File: src/rtl/io_result_collector_pkg.sv
`default_nettype none
// ============================================================================
// Module   : io_result_collector_pkg
// Purpose  : Shared widths and FSM encoding for the result collector.
// Revision : 1.0
// ============================================================================
package io_result_collector_pkg;

    localparam int WORD_W = 11;
    localparam int RES_W  = 64;
    localparam int WPR    = (RES_W + WORD_W - 1) / WORD_W;
    localparam int CNT_W  = 16;
    localparam int WIDX_W = $clog2(WPR);
    // Bits of the final word that carry payload; the rest must be zero pad
    localparam int LAST_W = RES_W - (WPR - 1) * WORD_W;

    typedef enum logic [1:0] {
        ST_IDLE    = 2'd0,
        ST_COLLECT = 2'd1,
        ST_DONE    = 2'd2
    } state_t;

endpackage
`default_nettype wire

File: src/rtl/io_word_assembler.sv
`default_nettype none
// ============================================================================
// Module   : io_word_assembler
// Purpose  : Packs FIFO words LSW-first into one entry and checks last-word pad.
// Revision : 1.0
// ============================================================================
module io_word_assembler
    import io_result_collector_pkg::*;
(
    input  logic              io_clk,
    input  logic              io_rst_n,
    input  logic              clr,
    input  logic              deq,
    input  logic [WORD_W-1:0] word,
    output logic [WIDX_W-1:0] widx,
    output logic              entry_stb,
    output logic [RES_W-1:0]  entry_data,
    output logic              pad_err
);

    localparam int BODY_W = (WPR - 1) * WORD_W;
    localparam logic [WIDX_W-1:0] C_LAST_IDX = WIDX_W'(WPR - 1);

    logic [BODY_W-1:0] r_body;
    logic [WIDX_W-1:0] r_widx;
    logic              w_last;

    assign w_last     = (r_widx == C_LAST_IDX);
    assign entry_stb  = deq && w_last;
    // The last word is used directly, so the entry is complete on its own deq
    assign entry_data = {word[LAST_W-1:0], r_body};
    assign pad_err    = entry_stb && (|word[WORD_W-1:LAST_W]);
    assign widx       = r_widx;

    always_ff @(posedge io_clk or negedge io_rst_n) begin
        if (!io_rst_n) begin
            r_widx <= '0;
            r_body <= '0;
        end else if (clr) begin
            r_widx <= '0;
            r_body <= '0;
        end else if (deq) begin
            r_widx <= w_last ? '0 : r_widx + 1'b1;
            for (int k = 0; k < WPR - 1; k++) begin
                if (r_widx == WIDX_W'(k))
                    r_body[k*WORD_W +: WORD_W] <= word;
            end
        end
    end

endmodule
`default_nettype wire

File: src/rtl/io_result_collector.sv
`default_nettype none
// ============================================================================
// Module   : io_result_collector
// Purpose  : Drains the accelerator output FIFO into 64-bit valid/ready entries.
// Revision : 1.0
// ============================================================================
module io_result_collector
    import io_result_collector_pkg::*;
(
    input  logic              io_clk,
    input  logic              io_rst_n,
    input  logic              start,
    input  logic [CNT_W-1:0]  expect_cnt,
    input  logic              out_fifo_rempty_n,
    input  logic [WORD_W-1:0] out_fifo_rdata,
    output logic              out_fifo_deq,
    output logic              res_valid,
    input  logic              res_ready,
    output logic [RES_W-1:0]  res_data,
    output logic [CNT_W-1:0]  res_count,
    output logic              done,
    output logic              fmt_err
);

    localparam logic [WIDX_W-1:0] C_LAST_IDX = WIDX_W'(WPR - 1);

    state_t             r_state;
    logic [CNT_W-1:0]   r_expect;
    logic [CNT_W-1:0]   r_res_count;
    logic [CNT_W-1:0]   r_asm_count;
    logic               r_done;
    logic               r_fmt_err;
    logic               r_res_valid;
    logic [RES_W-1:0]   r_res_data;

    logic               w_start_ok;
    logic               w_hs;
    logic               w_deq;
    logic               w_entry_stb;
    logic               w_pad_err;
    logic [WIDX_W-1:0]  w_widx;
    logic [RES_W-1:0]   w_entry;

    assign w_start_ok = start && (r_state != ST_COLLECT);
    assign w_hs       = r_res_valid && res_ready;
    // The last word may only be popped if the output register can take the entry
    assign w_deq      = (r_state == ST_COLLECT) && out_fifo_rempty_n &&
                        (r_asm_count < r_expect) &&
                        ((w_widx != C_LAST_IDX) || !r_res_valid || res_ready);

    io_word_assembler u_asm (
        .io_clk     (io_clk),
        .io_rst_n   (io_rst_n),
        .clr        (w_start_ok),
        .deq        (w_deq),
        .word       (out_fifo_rdata),
        .widx       (w_widx),
        .entry_stb  (w_entry_stb),
        .entry_data (w_entry),
        .pad_err    (w_pad_err)
    );

    always_ff @(posedge io_clk or negedge io_rst_n) begin
        if (!io_rst_n) begin
            r_state     <= ST_IDLE;
            r_expect    <= '0;
            r_res_count <= '0;
            r_asm_count <= '0;
            r_done      <= 1'b0;
            r_fmt_err   <= 1'b0;
        end else begin
            case (r_state)
                ST_IDLE, ST_DONE: begin
                    if (w_start_ok) begin
                        r_expect    <= expect_cnt;
                        r_res_count <= '0;
                        r_asm_count <= '0;
                        r_fmt_err   <= 1'b0;
                        if (expect_cnt == '0) begin
                            r_state <= ST_DONE;
                            r_done  <= 1'b1;
                        end else begin
                            r_state <= ST_COLLECT;
                            r_done  <= 1'b0;
                        end
                    end
                end
                ST_COLLECT: begin
                    if (w_entry_stb) begin
                        r_asm_count <= r_asm_count + 1'b1;
                        if (w_pad_err)
                            r_fmt_err <= 1'b1;
                    end
                    if (w_hs && (r_res_count < r_expect)) begin
                        r_res_count <= r_res_count + 1'b1;
                        if ((r_res_count + 1'b1) == r_expect) begin
                            r_state <= ST_DONE;
                            r_done  <= 1'b1;
                        end
                    end
                end
                default: r_state <= ST_IDLE;
            endcase
        end
    end

    always_ff @(posedge io_clk or negedge io_rst_n) begin
        if (!io_rst_n) begin
            r_res_valid <= 1'b0;
            r_res_data  <= '0;
        end else if (w_entry_stb) begin
            r_res_valid <= 1'b1;
            r_res_data  <= w_entry;
        end else if (w_hs) begin
            r_res_valid <= 1'b0;
        end
    end

    assign out_fifo_deq = w_deq;
    assign res_valid    = r_res_valid;
    assign res_data     = r_res_data;
    assign res_count    = r_res_count;
    assign done         = r_done;
    assign fmt_err      = r_fmt_err;

endmodule
`default_nettype wire

File: config.mk
export PLATFORM = asap7
export DESIGN_NAME = io_result_collector
export DESIGN_NICKNAME = d
export VERILOG_FILES = /design/src/rtl/io_result_collector_pkg.sv /design/src/rtl/io_word_assembler.sv /design/src/rtl/io_result_collector.sv
export SDC_FILE = /design/constraint.sdc
export NUM_CORES = 1
export LEC_CHECK = 0
export BUFFER_PORTS_ARGS = -buffer_cell BUFx3_ASAP7_75t_R
export CORE_MARGIN = 1
export CORE_UTILIZATION = 25
export CORNER = BC
export CTS_BUF_LIST = BUFx2_ASAP7_75t_R BUFx4_ASAP7_75t_R BUFx8_ASAP7_75t_R
export DETAILED_ROUTE_END_ITERATION = 6
export PLACE_DENSITY = 0.52
export SYNTH_ARGS = -nofsm -noshare
export SYNTH_HDL_FRONTEND = slang
export SYNTH_SLANG_ARGS = --single-unit
File: constraint.sdc
# times in ps, capacitances in fF
create_clock -name io_clk -period 640 [get_ports io_clk]
set_input_delay 128 -clock io_clk [delete_from_list [all_inputs] [get_ports io_clk]]
set_output_delay 128 -clock io_clk [all_outputs]
set_load 3 [all_outputs]
==> qor.txt, run 1 <==
Site row count: 85
Ant. Diodes: 0
Worst-path cell chain: INVx1, AND2x2, AND4x1, NAND3x1, AOI211x1, NOR2x1, INVx1, BUFx3
H-Tree Depth: 4
Period utilization: 73.7%
IO Pins: 116
Post-DRT Antenna Nets: 0
Layout area overhead: 17.3%
Crit path buffers/inverters: 3
CP Launch Type: flip-flop
HPWL after detailed placement: 2.27 mm
Syn Area/Cell: 0.144 um^2
Slew Limit Fails: 0
CP Max Fanout: 15
Fin nets: 1220
Ys Warns: 1
Worst-case clock buffer depth: 2
Post-route core utilization: 29.7%
Top_reg_cell synth: DFFASRHQNx1
DR vias/cell: 6.88
CP most frequent cell: INVx1
Share of layout cells above drive strength 1: 25.2%
Hold WS: 40.2 ps
DP Area: 153 um^2
Final hold vios: 0
CP Data Required Time: 512 ps
Vias in the first global route: 8231
Root Buffer: BUFx8
Core Region: 530 um^2
Initial Util: 25.3%
Routed WL per cell: 2.33 um
Adder-cell share of the synthesized area: 0.293%
Leak Pwr: 91.9 nW
Delay-heaviest family, CP: simple AND/OR/NAND/NOR gates
Wire length of the first global-routing pass: 4.85 mm
DRC: 0
Main combinational cell family by area after synthesis: compound AO/OA/AOI/OAI gates
Die area: 634 um^2
Die Ht: 25.2 um
Worst VDD drop: 1410 uV
Clock-pin slew on the worst setup and hold paths: 15 ps
# setup viols final: 0
Netlist cell types: 35
Crit Path Class: flip-flop to primary output
Maxcap violations: 0
Worst-Margin Slew: 231 ps
Minimum clock period: 472 ps
Power per cell area: 3980 mW/mm^2
Final Cell Area: 158 um^2
Mapped Area: 134 um^2
Total global routing overflow: 0
Setup TNS: 0 ps
Cts repair resizes: 0
CTS tree: built
CP max stage delay: 80 ps
Fmax: 2120 MHz
Initial DRT Pass Iterations: 3
Simple logic cell fraction of the synthesized area: 19.0%
Total Routed Length: 3.20 mm
Run status: finished, final reports clean
Hold-fix buffers, CTS: 0
GRT Overall Usage: 6.13%
Clk sinks: 175
Mapped Cells: 934
Critical path data arrival time: 344 ps
Clk Latency, worst-skew pair: 51 ps
Unrepaired setup endpoints after global routing: no
Register area share after synthesis: 49.4%
Async SR Flop Fraction: 100%
Initial DRC Count: 244
Worst Hold Class: flip-flop to flip-flop
Routability congestion estimate: 0.521
CTS Buf Count: 17
Rel. slew slack: 27.9%
Buffers on Ports: 115
Setup bufs post-CTS: 0
Setup Skew: 5.01 ps
CP endpoint kind: primary output
Overall power: 0.628 mW
DIE WIDTH: 25.2 um
Vias: 9427
Compound-Gate Fraction of Synth Area: 20.3%
Largest net degree at the start of global routing: 94
XOR/XNOR share of the synthesized area: 3.35%
Worst path slowest cell: DFFASRHQNx1
Post-synthesis register bit count: 175
worst paths after layout:
path                                   from  cells past startpoint  slack (ps)           end
max in group asynchronous          io_rst_n                      2         410  res_count[8]
max reg2reg                      r_state[0]                      8         226   res_data[3]
max                              r_state[0]                      8         168  out_fifo_deq
min in group asynchronous          io_rst_n                      1         100   res_data[0]
min reg2reg                u_asm.r_body[15]                      2          40  res_data[15]
min                        u_asm.r_body[15]                      2          40  res_data[15]
worst reg2reg max path, delay by kind of cell (launching register included):
family | cells | stage delay, ps
AO/OA/AOI/OAI | 3 | 157
AND/OR/NAND/NOR | 3 | 72
buffers and inverters | 2 | 95
flip-flops | 1 | 80
registers in the layout (all words and copies together) (netlist names):
signal        cells
done              1
fmt_err           1
r_asm_count      16
r_expect         16
r_state           2
res_count        16
res_data         64
res_valid         1
u_asm.r_body     55
u_asm.widx        3
power by group:
group / switching, mW / total (mW) / internal (mW)
registers: 0.000981 / 0.281 / 0.280
logic: 0.0268 / 0.0355 / 0.00864
clock network: 0.162 / 0.311 / 0.149
total: 0.190 / 0.628 / 0.438
layer usage:
layer,up-vias,global-route usage [%],routed length (um)
M1,3449,-,-
M2,5454,15.3,1370
M3,461,11.6,1520
M4,63,1.86,243
M5,0,1.34,62
M6,0,0,0
M7,-,0,0
Yosys cell counts, types with 14 or more instances:
master	number	area (um^2)
AO21x1	75	6.56
NOR2x1	46	4.02
OAI21x1	44	5.13
NAND2x1	78	6.82
AND2x2	17	1.49
XNOR2x2	25	4.01
OA21x2	73	7.45
BUFx2	43	3.13
AND3x1	53	4.64
BUFx3	14	1.22
INVx1	130	5.69
OR3x1	49	4.29
OA211x2	17	1.98
DFFASRHQNx1	175	66.3
AND4x1	15	1.53
kinds of logic after synthesis:
logic type / Yosys count
buffers and inverters: 188
XOR/XNOR: 28
flip-flops: 175
AO/OA/AOI/OAI: 254
AND/OR/NAND/NOR: 285
other: 1
adder cells (fa/ha/maj): 3
metrics by stage:
| stage | setup WS [ps] | cells |
|---|---|---|
| after floorplan | 251 | 1108 |
| after global placement | 209 | 1339 |
| after detailed placement | 205 | 1339 |
| after CTS | 165 | 1370 |
| after global routing | 152 | 1370 |
| final | 168 | 1370 |
layout by cell type (no fill, tap or decap), types with 4 or more instances in the layout:
cell type,netlist,routed
AND2x2,17,17
AND3x1,53,53
AND4x1,15,15
AO21x1,75,75
AO22x1,6,6
AO32x1,11,11
AOI211x1,4,4
AOI21x1,7,7
AOI22x1,6,6
BUFx3,14,116
BUFx8,0,19
DFFASRHQNx1,175,175
INVx1,130,130
INVx5,0,5
NAND2x1,78,78
NOR2x1,46,46
OA211x2,17,17
OA21x2,73,73
OAI21x1,44,44
OR2x2,11,11
OR3x1,49,49
OR4x1,10,10
OR5x1,4,4
TIEHIx1,1,175
XNOR2x2,25,25
final cells by class:
class | count | area (um^2)
Clock buffer | 21 | 3.47
Clock inverter | 10 | 1.17
Fill cell | 2424 | 373
Inverter | 130 | 5.69
Multi-Input combinational cell | 570 | 57.8
Sequential cell | 175 | 66.3
Tap cell | 170 | 4.96
Tie cell | 175 | 7.65
Timing Repair Buffer | 119 | 10.5
(Power assumes the default switching activity.)
==> run 2, diff against run 1 <==
==> constraint.sdc (replaced) <==
# times in ps, capacitances in fF
create_clock -name io_clk -period 455 [get_ports io_clk]
set_input_delay 91 -clock io_clk [delete_from_list [all_inputs] [get_ports io_clk]]
set_output_delay 91 -clock io_clk [all_outputs]
set_load 3 [all_outputs]
==> qor.txt, run 2 (same netlist as run 1, synthesis figures left out) <==
Power per cell area: 5640 mW/mm^2 (+42%)
Vias: 9422 (-0.053%)
Wire length of the first global-routing pass: 4.78 mm (-1.5%)
IO Pins: 116 (unchanged)
Gate power share: 5.6% (about the same)
Worst path slowest cell: DFFASRHQNx1
Rel. slew slack: 31.7% (+3.8 points)
# setup viols final: 0 (unchanged)
Core Region: 530 um^2 (unchanged)
Hold_sp: res_valid
Site row count: 85 (unchanged)
CTS Buf Count: 17 (unchanged)
Delay-heaviest family, CP: flip-flops
Routed WL per cell: 2.33 um (-0.19%)
Worst-path cell chain: XNOR2x2, OA211x2, NAND2x1, NAND3x1, AOI211x1, NOR2x1, INVx1, BUFx3
Setup TNS: 0 ps (unchanged)
Share of layout cells above drive strength 1: 25.5% (+0.37 points)
Ant. Diodes: 0 (unchanged)
CP Launch Type: flip-flop
Final Cell Area: 159 um^2 (+0.94%)
Setup Skew: 5.27 ps (+0.254 ps)
Worst-Margin Slew: 219 ps (-12.1 ps)
Post-route core utilization: 30.0% (+0.28 points)
Routability congestion estimate: 0.516 (-0.96%)
Minimum clock period: 398 ps
Largest net degree at the start of global routing: 72 (-23%)
Inst Count DP: 1344 (+0.37%)
Critical path data arrival time: 307 ps (-36 ps)
Initial Util: 25.3% (unchanged)
Reg2Reg Launch Point: r_expect[6]
Initial DRC Count: 208 (-15%)
Clk Latency, worst-skew pair: 53 ps (+2 ps)
Period utilization: 87.6%
Final hold vios: 0 (unchanged)
Sequential share of power: 44.0% (-0.8 points)
Die Ht: 25.2 um (unchanged)
Switching pwr: 0.280 mW (+47%)
Maxcap violations: 0 (unchanged)
Die area: 634 um^2 (unchanged)
Hold-fix buffers, CTS: 0 (unchanged)
Fmax: 2510 MHz
Slew Limit Fails: 0 (unchanged)
Leak Pwr: 92.7 nW (+0.92%)
CP Max Fanout: 8 (-7)
Switching Fraction: 31.2% (+0.95 points)
Setup bufs post-CTS: 0 (unchanged)
GRT Overall Usage: 6.14% (+0.015 points)
P_int: 0.617 mW (+41%)
Worst setup path startpoint: r_expect[15]
Non-Filler Instances: 1376 (+0.44%)
CP endpoint kind: primary output
Layout area overhead: 18.4%
Fin nets: 1225 (+0.41%)
Total global routing overflow: 0 (unchanged)
HPWL after detailed placement: 2.27 mm (about the same)
Clock network power share: 50.3% (+0.8 points)
Root Buffer: BUFx8
Clock-pin slew on the worst setup and hold paths: 15 ps (about the same)
DR vias/cell: 6.85 (-0.49%)
Unrepaired setup endpoints after global routing: no
CP Data Required Time: 364 ps (-148 ps)
Worst-case clock buffer depth: 2 (unchanged)
DP Area: 153 um^2 (+0.32%)
Vias in the first global route: 8198 (-0.40%)
H-Tree Depth: 4 (unchanged)
Crit path buffers/inverters: 2 (-1)
Largest register FFs: 64 (unchanged)
CTS tree: built
Cts repair resizes: 0 (unchanged)
Most frequent cells in the layout: DFFASRHQNx1 (175), TIEHIx1 (175), INVx1 (130)
Worst VDD drop: 1920 uV (+37%)
Crit Path Class: flip-flop to primary output
Fillers: 2447 (+0.95%)
Total Routed Length: 3.20 mm (+0.25%)
Initial DRT Pass Iterations: 4 (+1)
Post-DRT Antenna Nets: 0 (unchanged)
Worst Hold Class: flip-flop to flip-flop
DRC: 0 (unchanged)
Buffers on Ports: 115 (unchanged)
DIE WIDTH: 25.2 um (unchanged)
CP max stage delay: 65 ps (-15 ps)
Clk sinks: 175 (unchanged)
Run status: finished, final reports clean
[run 2: per-stage QoR]
| stage | setup WS (ps) | hold WS [ps] | total power, mW |
|---|---|---|---|
| after floorplan | 140 | 38.7 | 0.428 |
| after global placement | 99.6 | 40.4 | 0.456 |
| after detailed placement | 93.2 | 41.3 | 0.456 |
| after CTS | 52.9 | 41.4 | 0.907 |
| after global routing | 38.5 | 41.3 | 0.928 |
| final | 56.6 | 41.4 | 0.897 |
[run 2: area by class of cell]
class | count | area (um^2) | area share (%)
Tap cell | 170 | 4.96 | 3.12
Tie cell | 175 | 7.65 | 4.81
Multi-Input combinational cell | 570 | 57.8 | 36.3
Inverter | 130 | 5.69 | 3.57
Timing Repair Buffer | 124 | 11.0 | 6.94
Sequential cell | 175 | 66.3 | 41.7
Clock buffer | 20 | 3.40 | 2.14
Clock inverter | 12 | 2.23 | 1.40
[run 2: power groups by stage]
stage / registers (mW) / clock network, mW / logic, mW
detailed placement: 0.406 / 0 / 0.0507
finish: 0.395 / 0.452 / 0.0505
CTS: 0.395 / 0.461 / 0.0508
global placement: 0.406 / 0 / 0.0506
floorplan: 0.404 / 0 / 0.0239
global route: 0.395 / 0.479 / 0.0543
[run 2: path summary, 6_finish.rpt]
kind,endpoint,slack (ps),cells past startpoint
worst max-delay path,out_fifo_deq,57,8
worst max register to register,res_data[52],97,9
worst min-delay path,res_valid,41,1
min in group asynchronous,res_data[6],63,1
max in group asynchronous,res_count[3],285,2
worst min register to register,res_valid,41,1
[run 2: per-layer routing]
layer	share of wire, %	track usage, %	routed length [um]
M4	7.7	2.23	248
M3	46	11.2	1490
M6	0	0	0
M5	3.3	2.09	106
M7	0	0	0
M2	43	14.8	1360
==> run 3, diff against run 2 <==
==> constraint.sdc (replaced) <==
# times in ps, capacitances in fF
create_clock -name io_clk -period 414 [get_ports io_clk]
set_input_delay 82.8 -clock io_clk [delete_from_list [all_inputs] [get_ports io_clk]]
set_output_delay 82.8 -clock io_clk [all_outputs]
set_load 3 [all_outputs]
==> qor.txt, run 3 (same netlist as run 1, synthesis figures left out) <==
CP Launch Type: flip-flop
Hold-fix buffers, CTS: 0 (unchanged)
Crit Path Class: flip-flop to primary output
CTS Buf Count: 17 (unchanged)
HPWL after detailed placement: 2.31 mm (+1.8%)
Largest net degree at the start of global routing: 64 (-11%)
Worst-Margin Slew: 213 ps (-5.90 ps)
Leak Pwr: 92.7 nW (about the same)
Core Region: 530 um^2 (unchanged)
Worst Hold Class: input pin to flip-flop
Fillers: 2461 (+0.57%)
M4 wire len: 230 um (-7.3%)
CP Data Required Time: 331 ps (-33 ps)
Fin nets: 1228 (+0.24%)
Period utilization: 93.1%
GRT Overall Usage: 6.23% (+0.085 points)
CP Max Fanout: 8 (unchanged)
Largest register FFs: 64 (unchanged)
IO Pins: 116 (unchanged)
Final Cell Area: 159 um^2 (-0.16%)
Clk sinks: 175 (unchanged)
# setup viols final: 0 (unchanged)
Power per cell area: 6050 mW/mm^2 (+7.4%)
DIE WIDTH: 25.2 um (unchanged)
Ant. Diodes: 0 (unchanged)
Die Ht: 25.2 um (unchanged)
Share of layout cells above drive strength 1: 25.7% (+0.12 points)
Hold WS: 38.7 ps (-2.65 ps)
Vias in the first global route: 8383 (+2.3%)
Run status: finished, final reports clean
CTS tree: built
Minimum clock period: 385 ps
Buffers on Ports: 115 (unchanged)
Most frequent cells in the layout: DFFASRHQNx1 (175), TIEHIx1 (175), INVx1 (130)
Cts repair resizes: 0 (unchanged)
Setup bufs post-CTS: 0 (unchanged)
Site row count: 85 (unchanged)
Total Routed Length: 3.24 mm (+1.0%)
Slew Limit Fails: 0 (unchanged)
Setup Skew: 7.32 ps (+2.05 ps)
Vias: 9487 (+0.69%)
Clk Latency, worst-skew pair: 55 ps (+2 ps)
WL M2: 1.40 mm (+3.1%)
Initial DRT Pass Iterations: 4 (unchanged)
Fmax: 2590 MHz
Routability congestion estimate: 0.527 (+2.2%)
Worst VDD drop: 1730 uV (-9.9%)
Clock-pin slew on the worst setup and hold paths: 16 ps (about the same)
Worst-case clock buffer depth: 2 (unchanged)
DP Area: 154 um^2 (+0.17%)
H-Tree Depth: 4 (unchanged)
DR vias/cell: 6.88 (+0.54%)
Rel. slew slack: 33.5% (+1.8 points)
Routed WL per cell: 2.35 um (+0.85%)
Total global routing overflow: 0 (unchanged)
Critical path data arrival time: 303 ps (-5 ps)
Post-DRT Antenna Nets: 0 (unchanged)
Initial DRC Count: 212 (+1.9%)
Maxcap violations: 0 (unchanged)
Setup TNS: 0 ps (unchanged)
Root Buffer: BUFx8
Initial Util: 25.3% (unchanged)
Unrepaired setup endpoints after global routing: no
CP endpoint kind: primary output
Layout area overhead: 18.2%
M3 WL: 1.51 mm (+1.4%)
DRC: 0 (unchanged)
Wire length of the first global-routing pass: 4.88 mm (+2.1%)
Final hold vios: 0 (unchanged)
Die area: 634 um^2 (unchanged)
[run 3: cell count changes in the layout (fill, tap and decap cells not counted)]
| cell | previous run | this run |
|---|---|---|
| BUFx2 | 1 | 0 |
| BUFx3 | 120 | 123 |
| BUFx8 | 19 | 17 |
| CKINVDCx5p33 | 3 | 2 |
| INVx2 | 2 | 3 |
| INVx3 | 2 | 3 |
| INVx4 | 0 | 1 |
[run 3: path summary, 6_finish.rpt]
path                            slack, ps  cells past startpoint                to       startpoint
worst min register to register         41                      1         res_valid        res_valid
worst max-delay path                   29                      8      out_fifo_deq  r_asm_count[14]
min in group asynchronous              39                      1       res_data[0]         io_rst_n
max in group asynchronous             275                      2      res_data[32]         io_rst_n
worst min-delay path                   39                      2         res_valid        res_ready
worst max register to register         86                      8  u_asm.r_body[43]   r_asm_count[0]
[run 3: power breakdown]
part | switching [mW] | internal [mW]
clock | 0.263 | 0.209
sequential | 0.00155 | 0.432
combinational | 0.0421 | 0.0141
total | 0.306 | 0.655
[run 3: worst max-delay path, cell delays in order (launching register included)]
cell and delay, ps:
DFFASRHQNx1 62, XNOR2x2 30, OA211x2 28, NAND2x1 11, NAND3x1 12, AOI211x1 36, NOR2x1 26, INVx1 23
BUFx3 20
[run 3: routing by layer]
layer	global-route usage (%)	vias to the layer above
M7	0	-
M4	1.90	69
M5	2.05	2
M1	-	3465
M3	11.5	434
M6	0	0
M2	15.2	5517
[run 3: layout make-up]
cell class              count  area, um^2  share of cell area, %
clock buffers              17        2.97                   1.87
clock inverters            14        2.13                   1.34
inverters                 130        5.69                   3.58
multi-input cells         570        57.8                   36.4
flip-flops and latches    175        66.3                   41.8
well taps                 170        4.96                   3.12
tie cells                 175        7.65                   4.82
repair buffers            127        11.3                   7.11
[run 3: stage by stage]
stage / util (%) / total power [mW] / setup WS [ps] / instances
6_report: 29.9 / 0.962 / 28.6 / 1378
3_3_place_gp: 29.0 / 0.502 / 69.1 / 1347
3_5_place_dp: 29.0 / 0.502 / 65.7 / 1347
5_1_grt: 29.9 / 0.995 / 8.61 / 1378
4_1_cts: 29.9 / 0.972 / 21.7 / 1378
2_1_floorplan: - / 0.471 / 116 / 1108
